--- src/rtl/sram_port_arbiter_pkg.sv ---
// sram_port_arbiter_pkg: shared FSM/requester enums and width defaults for the SRAM port arbiter
package sram_port_arbiter_pkg;
  localparam int DEF_DATA_WIDTH = 32;
  localparam int DEF_ADDR_WIDTH = 4;
  typedef enum logic [1:0] {IDLE, ISSUE, WAIT, RESP} state_e;
  typedef enum logic {REQ_A, REQ_B} req_e;
endpackage

--- src/rtl/rr_arb2.sv ---
// rr_arb2: two-input round-robin grant with last-grant pointer (ports: clk/rst, requests, enable, grants, winner id)
module rr_arb2
  import sram_port_arbiter_pkg::*;
(
  input  logic clk_i,
  input  logic rst_ni,
  input  logic req_a_i,
  input  logic req_b_i,
  input  logic en_i,
  output logic gnt_a_o,
  output logic gnt_b_o,
  output req_e win_o
);
  req_e last_q, last_d;
  // on a tie the requester not granted last wins; reset points at B so A wins first
  assign win_o = (req_a_i && req_b_i) ? ((last_q == REQ_A) ? REQ_B : REQ_A)
                                      : (req_a_i ? REQ_A : REQ_B);
  assign gnt_a_o = en_i && req_a_i && (win_o == REQ_A);
  assign gnt_b_o = en_i && req_b_i && (win_o == REQ_B);
  assign last_d = (gnt_a_o || gnt_b_o) ? win_o : last_q;
  always_ff @(posedge clk_i or negedge rst_ni)
    if (!rst_ni) last_q <= REQ_B;
    else last_q <= last_d;
endmodule

--- src/rtl/sram_port_arbiter.sv ---
// sram_port_arbiter: round-robin arbiter sharing one single-port SRAM between fetch (A, read) and loader (B, read/write)
module sram_port_arbiter
  import sram_port_arbiter_pkg::*;
#(
  parameter int DATA_WIDTH = DEF_DATA_WIDTH,
  parameter int ADDR_WIDTH = DEF_ADDR_WIDTH
) (
  input  logic                  clk0,
  input  logic                  rstb0,
  input  logic                  a_valid,
  output logic                  a_ready,
  input  logic [ADDR_WIDTH-1:0] a_addr,
  output logic                  a_rvalid,
  input  logic                  a_rready,
  input  logic                  b_valid,
  output logic                  b_ready,
  input  logic                  b_we,
  input  logic [ADDR_WIDTH-1:0] b_addr,
  input  logic [DATA_WIDTH-1:0] b_wdata,
  output logic                  b_rvalid,
  input  logic                  b_rready,
  output logic [DATA_WIDTH-1:0] rdata,
  output logic                  csb0,
  output logic                  web0,
  output logic [ADDR_WIDTH-1:0] addr0,
  output logic [DATA_WIDTH-1:0] din0,
  input  logic [DATA_WIDTH-1:0] dout0
);
  state_e state_q, state_d;
  req_e gid_q, gid_d, win;
  logic wr_q, wr_d, gnt_a, gnt_b;
  logic csb0_q, csb0_d, web0_q, web0_d;
  logic [ADDR_WIDTH-1:0] addr0_q, addr0_d;
  logic [DATA_WIDTH-1:0] din0_q, din0_d, rdata_q, rdata_d;
  rr_arb2 u_arb (
    .clk_i  (clk0),
    .rst_ni (rstb0),
    .req_a_i(a_valid),
    .req_b_i(b_valid),
    .en_i   (state_q == IDLE),
    .gnt_a_o(gnt_a),
    .gnt_b_o(gnt_b),
    .win_o  (win)
  );
  assign a_ready  = gnt_a;
  assign b_ready  = gnt_b;
  assign a_rvalid = (state_q == RESP) && (gid_q == REQ_A);
  assign b_rvalid = (state_q == RESP) && (gid_q == REQ_B);
  assign rdata    = rdata_q;
  assign csb0     = csb0_q;
  assign web0     = web0_q;
  assign addr0    = addr0_q;
  assign din0     = din0_q;
  always_comb begin
    state_d = state_q;
    gid_d   = gid_q;
    wr_d    = wr_q;
    csb0_d  = csb0_q;
    web0_d  = web0_q;
    addr0_d = addr0_q;
    din0_d  = din0_q;
    rdata_d = rdata_q;
    case (state_q)
      IDLE: if (gnt_a || gnt_b) begin
        state_d = ISSUE;
        gid_d   = win;
        wr_d    = (win == REQ_B) && b_we;
        csb0_d  = 1'b0;
        web0_d  = ~wr_d;
        addr0_d = (win == REQ_B) ? b_addr : a_addr;
        din0_d  = wr_d ? b_wdata : din0_q;
      end
      ISSUE: begin
        state_d = WAIT;
        csb0_d  = 1'b1;
        web0_d  = 1'b1;
      end
      // macro drives dout0 after the falling edge following its sampling edge
      WAIT: begin
        state_d = RESP;
        rdata_d = wr_q ? rdata_q : dout0;
      end
      RESP: if ((gid_q == REQ_A) ? a_rready : b_rready) state_d = IDLE;
      default: state_d = IDLE;
    endcase
  end
  always_ff @(posedge clk0 or negedge rstb0)
    if (!rstb0) begin
      state_q <= IDLE;
      gid_q   <= REQ_A;
      wr_q    <= 1'b0;
      csb0_q  <= 1'b1;
      web0_q  <= 1'b1;
      addr0_q <= '0;
      din0_q  <= '0;
      rdata_q <= '0;
    end else begin
      state_q <= state_d;
      gid_q   <= gid_d;
      wr_q    <= wr_d;
      csb0_q  <= csb0_d;
      web0_q  <= web0_d;
      addr0_q <= addr0_d;
      din0_q  <= din0_d;
      rdata_q <= rdata_d;
    end
endmodule
--- config.mk ---
export PLATFORM = asap7
export DESIGN_NAME = sram_port_arbiter
export DESIGN_NICKNAME = d
export VERILOG_FILES = /design/src/rtl/sram_port_arbiter_pkg.sv /design/src/rtl/rr_arb2.sv /design/src/rtl/sram_port_arbiter.sv
export SDC_FILE = /design/constraint.sdc
export NUM_CORES = 1
export LEC_CHECK = 0
export BUFFER_PORTS_ARGS = -buffer_cell BUFx2_ASAP7_75t_R
export CORE_AREA = 2 2 13.9 14.1
export CORNER = BC
export DETAILED_ROUTE_END_ITERATION = 8
export DIE_AREA = 0 0 15.9 16.1
export PLACE_DENSITY = 0.69
export SLEW_MARGIN = 20
export SYNTH_ARGS = -nofsm -noshare
export SYNTH_HDL_FRONTEND = slang
export SYNTH_SLANG_ARGS = --single-unit
--- constraint.sdc ---
# times in ps, capacitances in fF
create_clock -name clk0 -period 240 [get_ports clk0]
set_input_delay 12 -clock clk0 [delete_from_list [all_inputs] [get_ports clk0]]
set_output_delay 12 -clock clk0 [all_outputs]
set_load 1 [all_outputs]
==> Word level (Yosys, flattened, before mapping) <==
Cells that the tools add are included.
W data, S select, Z words.
{ "totals": {"inputBits": 79, "out_inout_bits": 74, "regBits": 75} }
{ "op_classes": {"muxes": 12, "n_reduce_logical": 16, "n_bitwise": 4, "n_eq_ne": 5} }
{ "ops": {"columns": ["op", "n"], "rows": [
  ["$logic_and A1 B1 Y1", 8],
  ["$pmux W2 S4", 1],
  ["$reduce_and A2 Y1", 4],
  ["$mux W1", 6],
  ["$eq A2 B2 Y1 const B", 2],
  ["$mux W2", 2],
  ["$mux W4", 1],
  ["$not A1 Y1", 4],
  ["$pmux W1 S2", 2],
  ["$reduce_and A3 Y1", 1],
  ["$eq A2 B1 Y1 const B", 1],
  ["$logic_not A2 Y1", 1],
  ["$ne A2 B1 Y1 const B", 1],
  ["$ne A2 B2 Y1 const B", 1],
  ["$reduce_bool A2 Y1", 1],
  ["$logic_or A1 B1 Y1", 1]
]} }

==> Longest topological paths before layout <==
Gate-level depths: netlist (run 1).
{ "logic_depth": {"word_depth": 7, "mapped_depth": 7} }

==> By module <==
Synthesis (run 1) repeated with hierarchy kept, for this count alone.
{ "hier_totals": {"hier_cells": 343, "area_unflattened_um2": 49.572} }
{ "modules_own_cells": {"columns": ["module", "instances", "area_per_inst_um2", "cells_each", "seq_area_each_um2"], "rows": [
  ["sram_port_arbiter", 1, 48.304, 332, 28.052],
  ["rr_arb2", 1, 1.268, 11, 0.379]
]} }

==> Worst setup path before layout (run 1) <==
OpenSTA, ideal clock, no wires.
{ "synth_path": {"path_type": "register -> register", "start": "register state_q[0]", "end": "register din0_q[26], in the netlist din0[26]", "setup_slack_ps": 70.4, "arrival_time_ps": 154.9, "setup_time_ps": 14.7, "stages_incl_launch_ff": 8, "required_ps": 225.3, "n_path_buf": 3, "period_less_slack_ps": 169.6, "cell_sequence": "DFFASRHQNx1 -> BUFx6f -> AND3x2 -> OA211x2 -> BUFx6f -> BUFx12f -> NOR2x1 -> AO21x1"} }
{ "synth_between": {"elab_chain_cells": 5, "elab_cells_between_ends": 7, "classes_between": "reduce/logical: 7"} }
{ "synth_lines": {"columns": ["item", "line", "rtl"], "rows": [
  ["start, declared", "sram_port_arbiter.sv:29", "state_e state_q, state_d;"],
  ["start signal, assigned", "sram_port_arbiter.sv:98", "state_q <= state_d;"],
  ["$logic_not A2 Y1 *", "sram_port_arbiter.sv:40, sram_port_arbiter.sv:63", null],
  ["$logic_and A1 B1 Y1 (on tied branches) (2 in series)", "rr_arb2.sv:18, rr_arb2.sv:19", null],
  ["$logic_or A1 B1 Y1", "sram_port_arbiter.sv:64", "IDLE: if (gnt_a || gnt_b) begin"],
  ["$reduce_and A3 Y1 (no line) *", null, null],
  ["end signal, assigned", "sram_port_arbiter.sv:104", "din0_q <= din0_d;"],
  ["end, declared", "sram_port_arbiter.sv:34", "logic [DATA_WIDTH-1:0] din0_q, din0_d, rdata_q, rdata_d;"]
]} }
Mark *: on every way between the ends. The rest lies on a longest branch, timed or not.
A chain may end at the register's enable or synchronous reset.

==> Worst setup path in the final report (run 1) <==
{ "layout_path": {"start": "register state_q[1]", "end": "register din0_q[19], in the netlist din0[19]"} }
Same word-level chain as after synthesis.

==> results, run 1 <==
- The clock period could shrink to 210 ps.
- For this run, the register share of the synthesized area comes to 58.5%.
- The y dimension of the die is approximately 16 um.
- Counting distinct cell types in the post-synthesis netlist gives 20.
- The detail-routed via count per cell is 5.22.
- The final clock skew is a little under 3 ps.
- The library cells used most frequently in the layout, excluding fill and tap cells, are BUFx2 (369), INVx1 (78), DFFASRHQNx1 (75), TIEHIx1 (75), AO21x1 (68).
- Setup violations remaining at the end of the flow were counted as 0.
- In this run, the clock network consumes 13.5% of the power.
- The analysis attributes to net switching a power of ~0.94 mW.
- The fraction of power spent switching nets is 33.4%.
- The final net count is 860.
- The flow ran to the end, and the final reports show no timing, DRC or antenna violations.
- The critical-path maximum fanout is 20.
- The register bit total from synthesis is 75.
- The initialized floorplan defines 44 standard-cell rows.
- The root buffer cell is BUFx4.
- The overall power after layout is ~2.8 mW.
- In this run, the number of DRC markers left after iteration 0 of detailed routing was 164.
- The area of the multi-input gates is around 15 um2.
- By startpoint and endpoint, the worst setup path is classified as register to register.
- Setup slack closes at between 20 and 30 ps.
- Clock tree synthesis found a total of 75 sinks.
- The worst register-to-register path ends at din0[19].
- At the worst endpoint, the required time is 274 ps.
- The number of top-level design ports is between 150 and 200.
- The count of yosys warnings during synthesis is 1.
- The maximum resistive drop on vdd is 6.73 mV.
- The number of failing hold endpoints at the final stage is 0.
- The clock tree synthesis step divided the H-tree into 3 levels.
- The total congestion overflow after global routing is 0.
- The number of clock buffers inserted by TritonCTS is 9.
- The register clock-pin slew on the reported worst setup and hold paths is 17 ps.
- The detail route stage leaves a number of antenna-violating nets equal to 0.
- The wire length of the first global-routing pass is between 2000 and 2500 um.
- The worst register-to-register path has a depth of 6.
- The number of instances in the synthesized netlist is ~340.
- For this block, wires on M2 add up to 467 um.
- The critical register-to-register path startpoint is state_q[1].
- Averaged over all synthesized cells, the footprint is between 0.1 and 0.15 um2.
- The mapped netlist covers 48.6 um2.
- The die area is between 200 and 300 um2.
- The final setup TNS is 0 ps.
- For hold timing, the worst endpoint is rdata[2].
- The CTS tree is built.
- For the worst-skew pair, the clock arrives at the later sink with an insertion delay of about 47 ps.
- For this run, design rule violations remaining after detail routing come to 0.
- The congestion estimate from routability-driven global placement came to 0.539.
- For the worst setup path, the data arrival time is 244 ps.
- The worst hold path was traced through 4 stages.
- The slowest stage of the critical path belongs to the cell DFFASRHQNx1.
- The total length of routed M4 wires is 169 um.
- The element type at the critical path end is a register.
- The post-route netlist has 51.0% of its cells at a drive strength greater than 1.
- In this run the tightest slew margin relative to its limit is between 70% and 80%.
- The internal power of the cells totals 1.87 mW.
- The routed layout has 4,559 vias.
- The most common cell after layout, fill and taps aside is BUFx2.
- The wire length per cell after detailed routing is ~1.6 um.
- In this run the static leakage power is 38.0 nW.
- Across every metal layer, demand over resource in global routing totals 6.42%.
- The worst hold path begins at dout0[2].
- The total count of max-transition violations in the final report came to 0.
- The sum of M3 wire segment lengths after detailed routing is 680 um.
- The area added between synthesis and finish is 70.0%.
- The number of port buffers is 152.
- The setup check on the worst reg-to-reg path leaves a slack of 30 ps.
- Walking the worst path, the cells encountered are AND3x2 > OA211x2 > BUFx3 > NOR2x1 > AO21x1 > BUFx2.
- The beginning of the critical path is state_q[1].
- Fill cells in the final layout number 716.
- The length of the first detailed-routing pass in iterations is 4.
- The largest single stage delay on the critical path is 54 ps.
- The via count of the first global-routing pass is 4,245.
- The pin count of the biggest net entering global routing is 51.
- The area of the core is between 100 and 150 um2.
- Registers are responsible for 36.1% of the overall power.
- The detailed placement HPWL is a little under 1000 um.
- The initial core utilization is roughly 35%.
- The worst setup path is launched from a register.
- The share of the cycle needed by the critical path after routing is 87.6%.
- The sequential cells in the finished layout cover a total of 28.4 um2.
- The part of the total power dissipated in combinational logic is 50.4%.
- Dividing total power by cell area gives a power density of roughly 34,000 mW/mm2.
- Setup repair after global routing left no endpoint under its margin.
- The post-place setup slack is 48.8 ps.
- The fmax is 4760 MHz.
- In this run the deepest clock path goes through 2 buffers.
- The tool flagged a number of max-cap violations equal to 0.
- The horizontal die dimension is 15.9 um.
- The min-delay analysis places its worst path in the category input pin to register.
- The post-CTS resize count is 0.
- The slew at the pin closest to its max-slew limit is 95.1 ps.
- For this block, the routed nets add up to 1420 um of wire.
- The total inserted antenna cells is 0.
-- synthesized netlist by cell type, drive strengths merged --
master	number	area share (%)
OA21	2	0.42
OR3	2	0.36
AND3	4	0.75
AO21	68	12
AO22	1	0.27
AOI21	6	1.4
BUF	17	3.5
NAND2	8	1.4
TIEHI	1	0.090
OA211	1	0.24
DFFASRHQN	75	59
NOR2	64	12
INV	78	7.0
AOI22	4	1.2
AND2	3	0.54
OAI21	2	0.48
-- worst max-delay path by stage --
stage	cells after the start	to
2_1_floorplan	7	din0[26]
3_3_place_gp	5	din0[19]
3_5_place_dp	5	din0[20]
4_1_cts	6	din0[18]
5_1_grt	6	din0[19]
6_report	6	din0[19]
-- layer usage --
layer | vias to the layer above | GRT usage, % | part of all wire, %
M2 | 2368 | 11.8 | 33
M7 | - | 0 | 0
M1 | 1826 | - | -
M5 | 0 | 3.44 | 7.1
M4 | 92 | 3.62 | 12
M3 | 273 | 12.7 | 48
M6 | 0 | 0 | 0
-- power by group through the flow --
stage | Combinational, mW | Clock [mW] | Sequential [mW]
global route | 1.50 | 0.397 | 1.03
floorplan | 0.727 | 0 | 1.00
finish | 1.42 | 0.379 | 1.02
detailed placement | 1.08 | 0 | 1.02
global placement | 1.06 | 0 | 1.02
CTS | 1.28 | 0.386 | 1.01
-- layout make-up --
class	instances	share of cell area, %
repair buffers	377	33.6
tie cells	75	3.97
flip-flops and latches	75	34.4
multi-input cells	165	18.2
well taps	88	3.11
clock buffers	14	2.38
inverters	78	4.13
clock inverters	2	0.176
-- cells by family (layout without fill, tap and decap cells) --
family,Yosys count,after routing,share of synthesized area (%)
AO/OA/AOI/OAI,84,84,16.3
buffers and inverters,95,471,10.5
flip-flops,75,75,58.5
other,1,75,0.0900
AND/OR/NAND/NOR,81,81,14.6
-- metrics by stage --
stage	hold WS (ps)	area, um2	cells	utilization, %
after floorplan	-13.8	51.8	410	-
after CTS	-25.2	76.4	789	54.4
after detailed placement	24.3	64.7	641	46.0
after global routing	0.399	82.6	874	58.8
after global placement	23.9	64.7	641	46.0
final	2.15	82.6	874	58.8
-- sequential cells by signal, indices dropped and copies added, names as in the netlist --
register,count
addr0,4
rdata,32
wr_q,1
din0,32
csb0,1
gid_q,1
state_q,2
u_arb.last_q,1
web0,1
-- critical path, delay by kind of cell, from the launching register on --
family,cells,cell delay (ps)
flip-flops,1,54
AO/OA/AOI/OAI,2,55
buffers and inverters,2,45
AND/OR/NAND/NOR,2,34
-- what timing repair did --
action | CTS | global route
setup buffers | 0 | 0
hold endpoints to repair | 90 | 27
hold buffers | 132 | 85
No activity file was read; power rests on OpenSTA's default activity.
==> run 2, diff against run 1 <==
Settings changed: PLACE_DENSITY 0.69 to default, REMOVE_ABC_BUFFERS from default to 1, SKIP_CTS_REPAIR_TIMING from default to 1.
==> results, run 2 (synthesized netlist as in run 1, its figures left out) <==
- The routed layout has 4,179 vias.
- In this run the power density over the cells is 34,900 mW/mm2.
- The tree is rooted in a BUFx4.
- Measured against its own limit, the worst slew margin works out to between 50% and 60%.
- The critical register-to-register path endpoint is rdata[15].
- Input and output buffers added on the ports amount to 152.
- The register clock-pin slew on the reported worst setup and hold paths is roughly 18 ps.
- The final reports fail on hold timing.
- Measured along the y axis, the die boundary spans roughly 16 um.
- The routed design uses around 530 um of M3 wire.
- At the worst endpoint, the required time is between 200 and 300 ps.
- The part of the total power dissipated in combinational logic is about half.
- The number of failing hold endpoints at the final stage is 58.
- The pin count of the biggest net entering global routing is 50.
- The number of antenna diodes in the final layout is 0.
- Data on the critical path arrives at its endpoint at about 240 ps.
- Leaving out fill and tap cells, the most frequent cell in the layout is BUFx2.
- At the pin with the least slew margin, the transition time is ~130 ps.
- In the final routing, the length of wire on M2 measures 509 um.
- The maximum resistive drop on vdd is 8.50 mV.
- The number of cell instances on the worst register-to-register path is 6.
- Counting along the longest clock path gives a buffer depth of 2.
- Cells fill 54.3% of the core in the end.
- The number of filler cells placed in the layout is 732.
- After routing, the total negative slack on setup checks comes to 0 ps.
- The internal power component is around 1.8 mW.
- The flow ran to the end, but the final reports show violations.
- For this run the aggregate overflow at the end of global routing stands at 0.
- Dividing the detail-routed via count by the number of cells gives 5.31.
- The clock tree synthesis step divided the H-tree into 3 levels.
- After detailed routing, the number of remaining DRC violations is 0.
- The share of total power in the clock network is 13.9%.
- On the critical path, the stage with the largest delay is an instance of DFFASRHQNx1.
- The critical register-to-register path startpoint is state_q[1].
- The number of placed instances with taps included is 639.
- The total wire length after detailed routing is 1300 um.
- The number of clock buffers inserted by TritonCTS is 9.
- For this design the top-level I/O count stands at 153.
- The tightest min-delay check is of the input pin to register type.
- Setup repair after global routing left no endpoint under its margin.
- Final hold analysis gives a worst-case slack of -22.8 ps.
- Detailed placement ended at an HPWL of between 900 and 1000 um.
- In this run the top signal layer used is M5.
- Following the worst setup path forward leads to its endpoint at rdata[15].
- STA classifies the critical path startpoint as a register.
- The residual antenna-violating net count after detailed routing is 0.
- The reported leakage power is 34.2 nW.
- The final-report setup violation count is 0.
- The clock arrives with 2.48 ps of skew.
- The category of the critical setup timing path is register to register.
- The minimum period implied by the final worst setup slack is 201 ps.
- The horizontal die dimension is 15.9 um.
- At the end of routability-driven placement, the weighted congestion stood at roughly 0.54.
- The all-layer global routing usage is between 5 and 6%.
- The top cell types in the final layout, fill and taps aside, are BUFx2 (284), INVx1 (78), DFFASRHQNx1 (75), TIEHIx1 (75), AO21x1 (68).
- The core region is 140 um2.
- The via count of the first global-routing pass is 3,415.
- The starting DRC count in detailed routing is 100.
- After the last flow step, the layout net total stands at 773.
- The wire length per cell after detailed routing is 1.65 um.
- The element type at the critical path end is a register.
- In this run the register-to-register setup slack is approximately 39 ps.
- The critical-path maximum fanout is 49.
- The share of the cycle needed by the critical path after routing is between 80% and 90%.
- The largest single stage delay on the critical path is 54 ps.
- The startpoint of the tightest hold check path is b_wdata[0].
- The tool flagged a number of max-cap violations equal to 0.
- The wire length of the first global-routing pass is 1850 um.
- The fmax is about 5000 MHz.
- The CTS tree is built.
- Compared with the post-synthesis result, the final layout area differs by 57.0%.
- The buffer and inverter count on the worst path is 3.
- The kind of cell adding the most delay to the critical path is buffers and inverters.
- The number of clock sinks seen by CTS is 75.
- The logic depth of the worst path, buffers included is 6.
- The die area is 256 um2.
- The floorplan has 44 rows.
- Net switching is 33.7% of the power.
- The portion of total power attributed to sequential cells is between 30% and 40%.
- The total count of max-transition violations in the final report is 0.
- Tracing the worst setup path back leads to its startpoint at state_q[1].
- After the flow finishes, the layout carries non-filler instances totaling 787.
- The clock insertion delay at the later pin of the skew report is approximately 46 ps.
- Cells with a size suffix above 1 make up 44.9% of the layout.
- Wire segments on M4 add up to 177 um in the final route.
- The length of the first detailed-routing pass in iterations is 4.
- The power spent charging and discharging nets is 0.896 mW.
- The initial utilization of the core area, before any placement, comes to about a third.
- Walking the worst path, the cells encountered are INVx1 > AND3x2 > BUFx6f > NOR2x1 > AO21x1 > BUFx2.
run 2: routing by layer:
metal / vias to the layer above / track usage [%]
M3: 254 / 9.03
M7: - / 0
M1: 1652 / -
M5: 0 / 2.78
M6: 0 / 0
M4: 66 / 4.00
M2: 2207 / 12.7
run 2: metrics by stage:
step           instance area [um2]  setup slack, ps  power, mW
2_1_floorplan                 50.1            -46.5       1.72
3_3_place_gp                  64.6             60.4       2.09
3_5_place_dp                  64.6             58.6       2.10
4_1_cts                       66.6             47.0       2.47
5_1_grt                       76.3             30.8       2.78
6_report                      76.3             39.2       2.66
run 2: worst min-delay path by stage:
stage                            to  cells past startpoint
final                       din0[0]                      2
after global routing      rdata[10]                      2
after CTS                 rdata[15]                      2
after detailed placement   din0[26]                      2
after global placement     din0[14]                      2
after floorplan                csb0                      0
run 2: power by group through the flow:
| stage | clock [mW] | sequential [mW] | combinational (mW) |
|---|---|---|---|
| after detailed placement | 0 | 1.02 | 1.08 |
| after CTS | 0.378 | 1.01 | 1.08 |
| after global routing | 0.392 | 1.02 | 1.36 |
| final | 0.371 | 1.01 | 1.28 |
| after floorplan | 0 | 1.01 | 0.709 |
| after global placement | 0 | 1.02 | 1.07 |
run 2: worst reg2reg max path, stage by stage (launching register included):
cell	delay, ps
DFFASRHQNx1	54
INVx1	24
AND3x2	28
BUFx6f	22
NOR2x1	38
AO21x1	18
BUFx2	14
run 2: cell type report:
type / count / area (um2) / area share, %
repair buffers: 290 / 21.5 / 28.1
tie cells: 75 / 3.28 / 4.30
flip-flops and latches: 75 / 28.4 / 37.3
clock inverters: 2 / 0.160 / 0.210
inverters: 78 / 3.41 / 4.47
clock buffers: 14 / 1.91 / 2.50
well taps: 88 / 2.57 / 3.37
multi-input cells: 165 / 15.0 / 19.7
==> run 3, diff against run 2 <==
Clock period 240 ps to 200 ps, I/O delays scaled along.
==> results, run 3 (synthesized netlist as in run 1, its figures left out) <==
- STA classifies the critical path startpoint as a register.
- The number of remaining DRC errors is 0.
- The critical-path maximum fanout is 38.
- The total count of max-transition violations in the final report is 0.
- The number of clock buffers inserted by TritonCTS is 9.
- For this block, the via count after detailed routing is 4,186.
- The via count of the first global-routing pass is 3,422.
- The critical path starts at state_q[1].
- In the final timing run, aggregate negative setup slack is 0 ps.
- Summed over all nets, wire length on M4 after detailed routing comes to 193 um.
- The number of top-level design ports is 153.
- The flow ran to the end, but the final reports show violations.
- The endpoint identified for the worst register-to-register timing path is rdata[15].
- The detailed router finished its first iteration with about 140 violations.
- The total inserted antenna cells is 0.
- For this configuration, the core starts out at a cell density of between 30 and 40%.
- The number of cells on the worst reg-to-reg path is 7.
- The finished cells cover between 70 and 80 um2.
- The pre-antenna-repair detailed-routing pass consisted of 2 iterations.
- The pin count of the biggest net entering global routing is 39.
- Counting every sink on the clock net gives 75.
- The all-layer global routing usage is a little under 6%.
- Across the run, the number of max-cap violations was 0.
- The final reports fail on hold timing.
- The wire length of the first global-routing pass is 1870 um.
- The number of port buffers is around 150.
- The element type at the critical path end is a register.
- In this run, flip-flops and latches consume roughly two fifths of the power.
- TritonCTS built the clock tree.
- The final core utilization is 54.5%.
- Total power for the finished layout comes to 3.14 mW.
- The placed instances occupy a cell area of 65.1 um2.
- The number of failing hold endpoints at the final stage is 54.
- The required time of the critical path is between 200 and 250 ps.
- The die area is 256 um2.
- The total congestion overflow after global routing is 0.
- The power spent charging and discharging nets is approximately 1.1 mW.
- The top cell types in the final layout, fill and taps aside, are BUFx2 (286), INVx1 (78), DFFASRHQNx1 (75), TIEHIx1 (75), AO21x1 (68).
- The congestion estimate from routability-driven global placement came to 0.541.
- The share of total power dissipated in combinational logic is 49.3%.
- The root buffer cell is BUFx4.
- The critical path endpoint is rdata[15].
- The core region is between 100 and 150 um2.
- The number of standard-cell rows in the floorplan is 44.
- The maximum resistive drop on vdd is 10.2 mV.
- The y dimension of the die is 16.1 um.
- The critical register-to-register path startpoint is state_q[1].
- Measured against its own limit, the worst slew margin works out to 63.3%.
- The final-report setup violation count is 0.
- The worst reg-to-reg setup slack is 7 ps.
- The detail-routed via count per cell is 5.28.
- The wire length per cell after detailed routing is between 1.5 and 2 um.
- The arrival time of the worst setup path is 237 ps.
- The clock period could shrink to about 190 ps.
- The slew at the pin closest to its max-slew limit is 118 ps.
- The internal power component is 2.06 mW.
- On the final layout, the worst hold slack is -25.9 ps.
- The area added between synthesis and finish is 57.7%.
- After detailed routing, the total wire length is 1310 um.
- Dividing total power by cell area gives a power density of 41,000 mW/mm2.
- Across the routed clock network, the largest skew measured is 2.33 ps.
- Of the cells placed in the final design, the portion with a size suffix greater than 1 is 45.4%.
- The final net count is 780.
- The category of the critical setup timing path is register to register.
- The most common cell after layout, fill and taps aside is BUFx2.
- Of the total power, the clock network draws between 10% and 20%.
- Detailed routing placed a total of between 500 and 600 um of wire on M3.
- After layout, the worst path uses 96.4% of the clock period.
- The wire length on M2 is 504 um.
- The horizontal die dimension is 15.9 um.
- The H-tree generated during clock tree synthesis spans 3 levels.
- Detailed placement ended at an HPWL of a little under 1000 um.
- The register clock-pin slew on the reported worst setup and hold paths is 18 ps.
- The reported leakage power is 34.5 nW.
- The tightest min-delay check is of the input pin to register type.
- Static timing analysis puts the maximum clock frequency at 5190 MHz.
- In this run the deepest clock path goes through 2 buffers.
- Setup repair after global routing left no endpoint under its margin.
- The count of nets left with antenna violations once routing finished came out at 0.
- Clock latency on the worst-skew pair, taken at its later pin, is 47 ps.
- Net switching is 34.3% of the power.
[run 3: final cells by class]
cell class	instances	area (um2)
flip-flops and latches	75	28.4
inverters	78	3.41
well taps	88	2.57
clock inverters	3	0.262
fillers	755	63.9
multi-input cells	165	15.0
repair buffers	297	22.2
clock buffers	12	1.44
tie cells	75	3.28
[run 3: per-stage QoR]
step           setup slack, ps  instances  hold slack (ps)
5_1_grt                   2.15        793            -28.6
6_report                  7.15        793            -25.9
3_3_place_gp              27.9        644             24.8
3_5_place_dp              24.9        644             25.0
4_1_cts                   8.95        659            -28.2
2_1_floorplan            -86.5        393            -15.8
[run 3: worst min path at each step]
stage,cells after the start,to,from,slack [ps]
finish,2,rdata[14],dout0[14],-26
global route,2,rdata[6],dout0[6],-29
CTS,2,din0[6],b_wdata[6],-28
detailed placement,2,rdata[5],dout0[5],25
global placement,2,din0[26],b_wdata[26],25
floorplan,0,csb0,rstb0,-16
[run 3: metal layers]
layer | vias to the layer above | share of wire, % | GRT usage, %
M7 | - | 0 | 0
M6 | 0 | 0 | 0
M5 | 0 | 6.9 | 3.08
M4 | 81 | 15 | 4.20
M3 | 280 | 40 | 8.90
M2 | 2160 | 38 | 13.0
M1 | 1665 | - | -
[run 3: worst max-delay path, stage by stage (launching register included)]
cell and delay [ps]:
DFFASRHQNx1 45, BUFx3 19, INVx1 16, AND3x2 26
BUFx6f 20, NOR2x1 14, AO21x1 17, BUFx2 13
[run 3: power by group through the flow]
stage	Combinational, mW	Sequential (mW)	Clock (mW)
2_1_floorplan	0.851	1.21	0
3_3_place_gp	1.29	1.22	0
3_5_place_dp	1.31	1.22	0
4_1_cts	1.31	1.21	0.392
5_1_grt	1.64	1.23	0.410
6_report	1.55	1.21	0.383
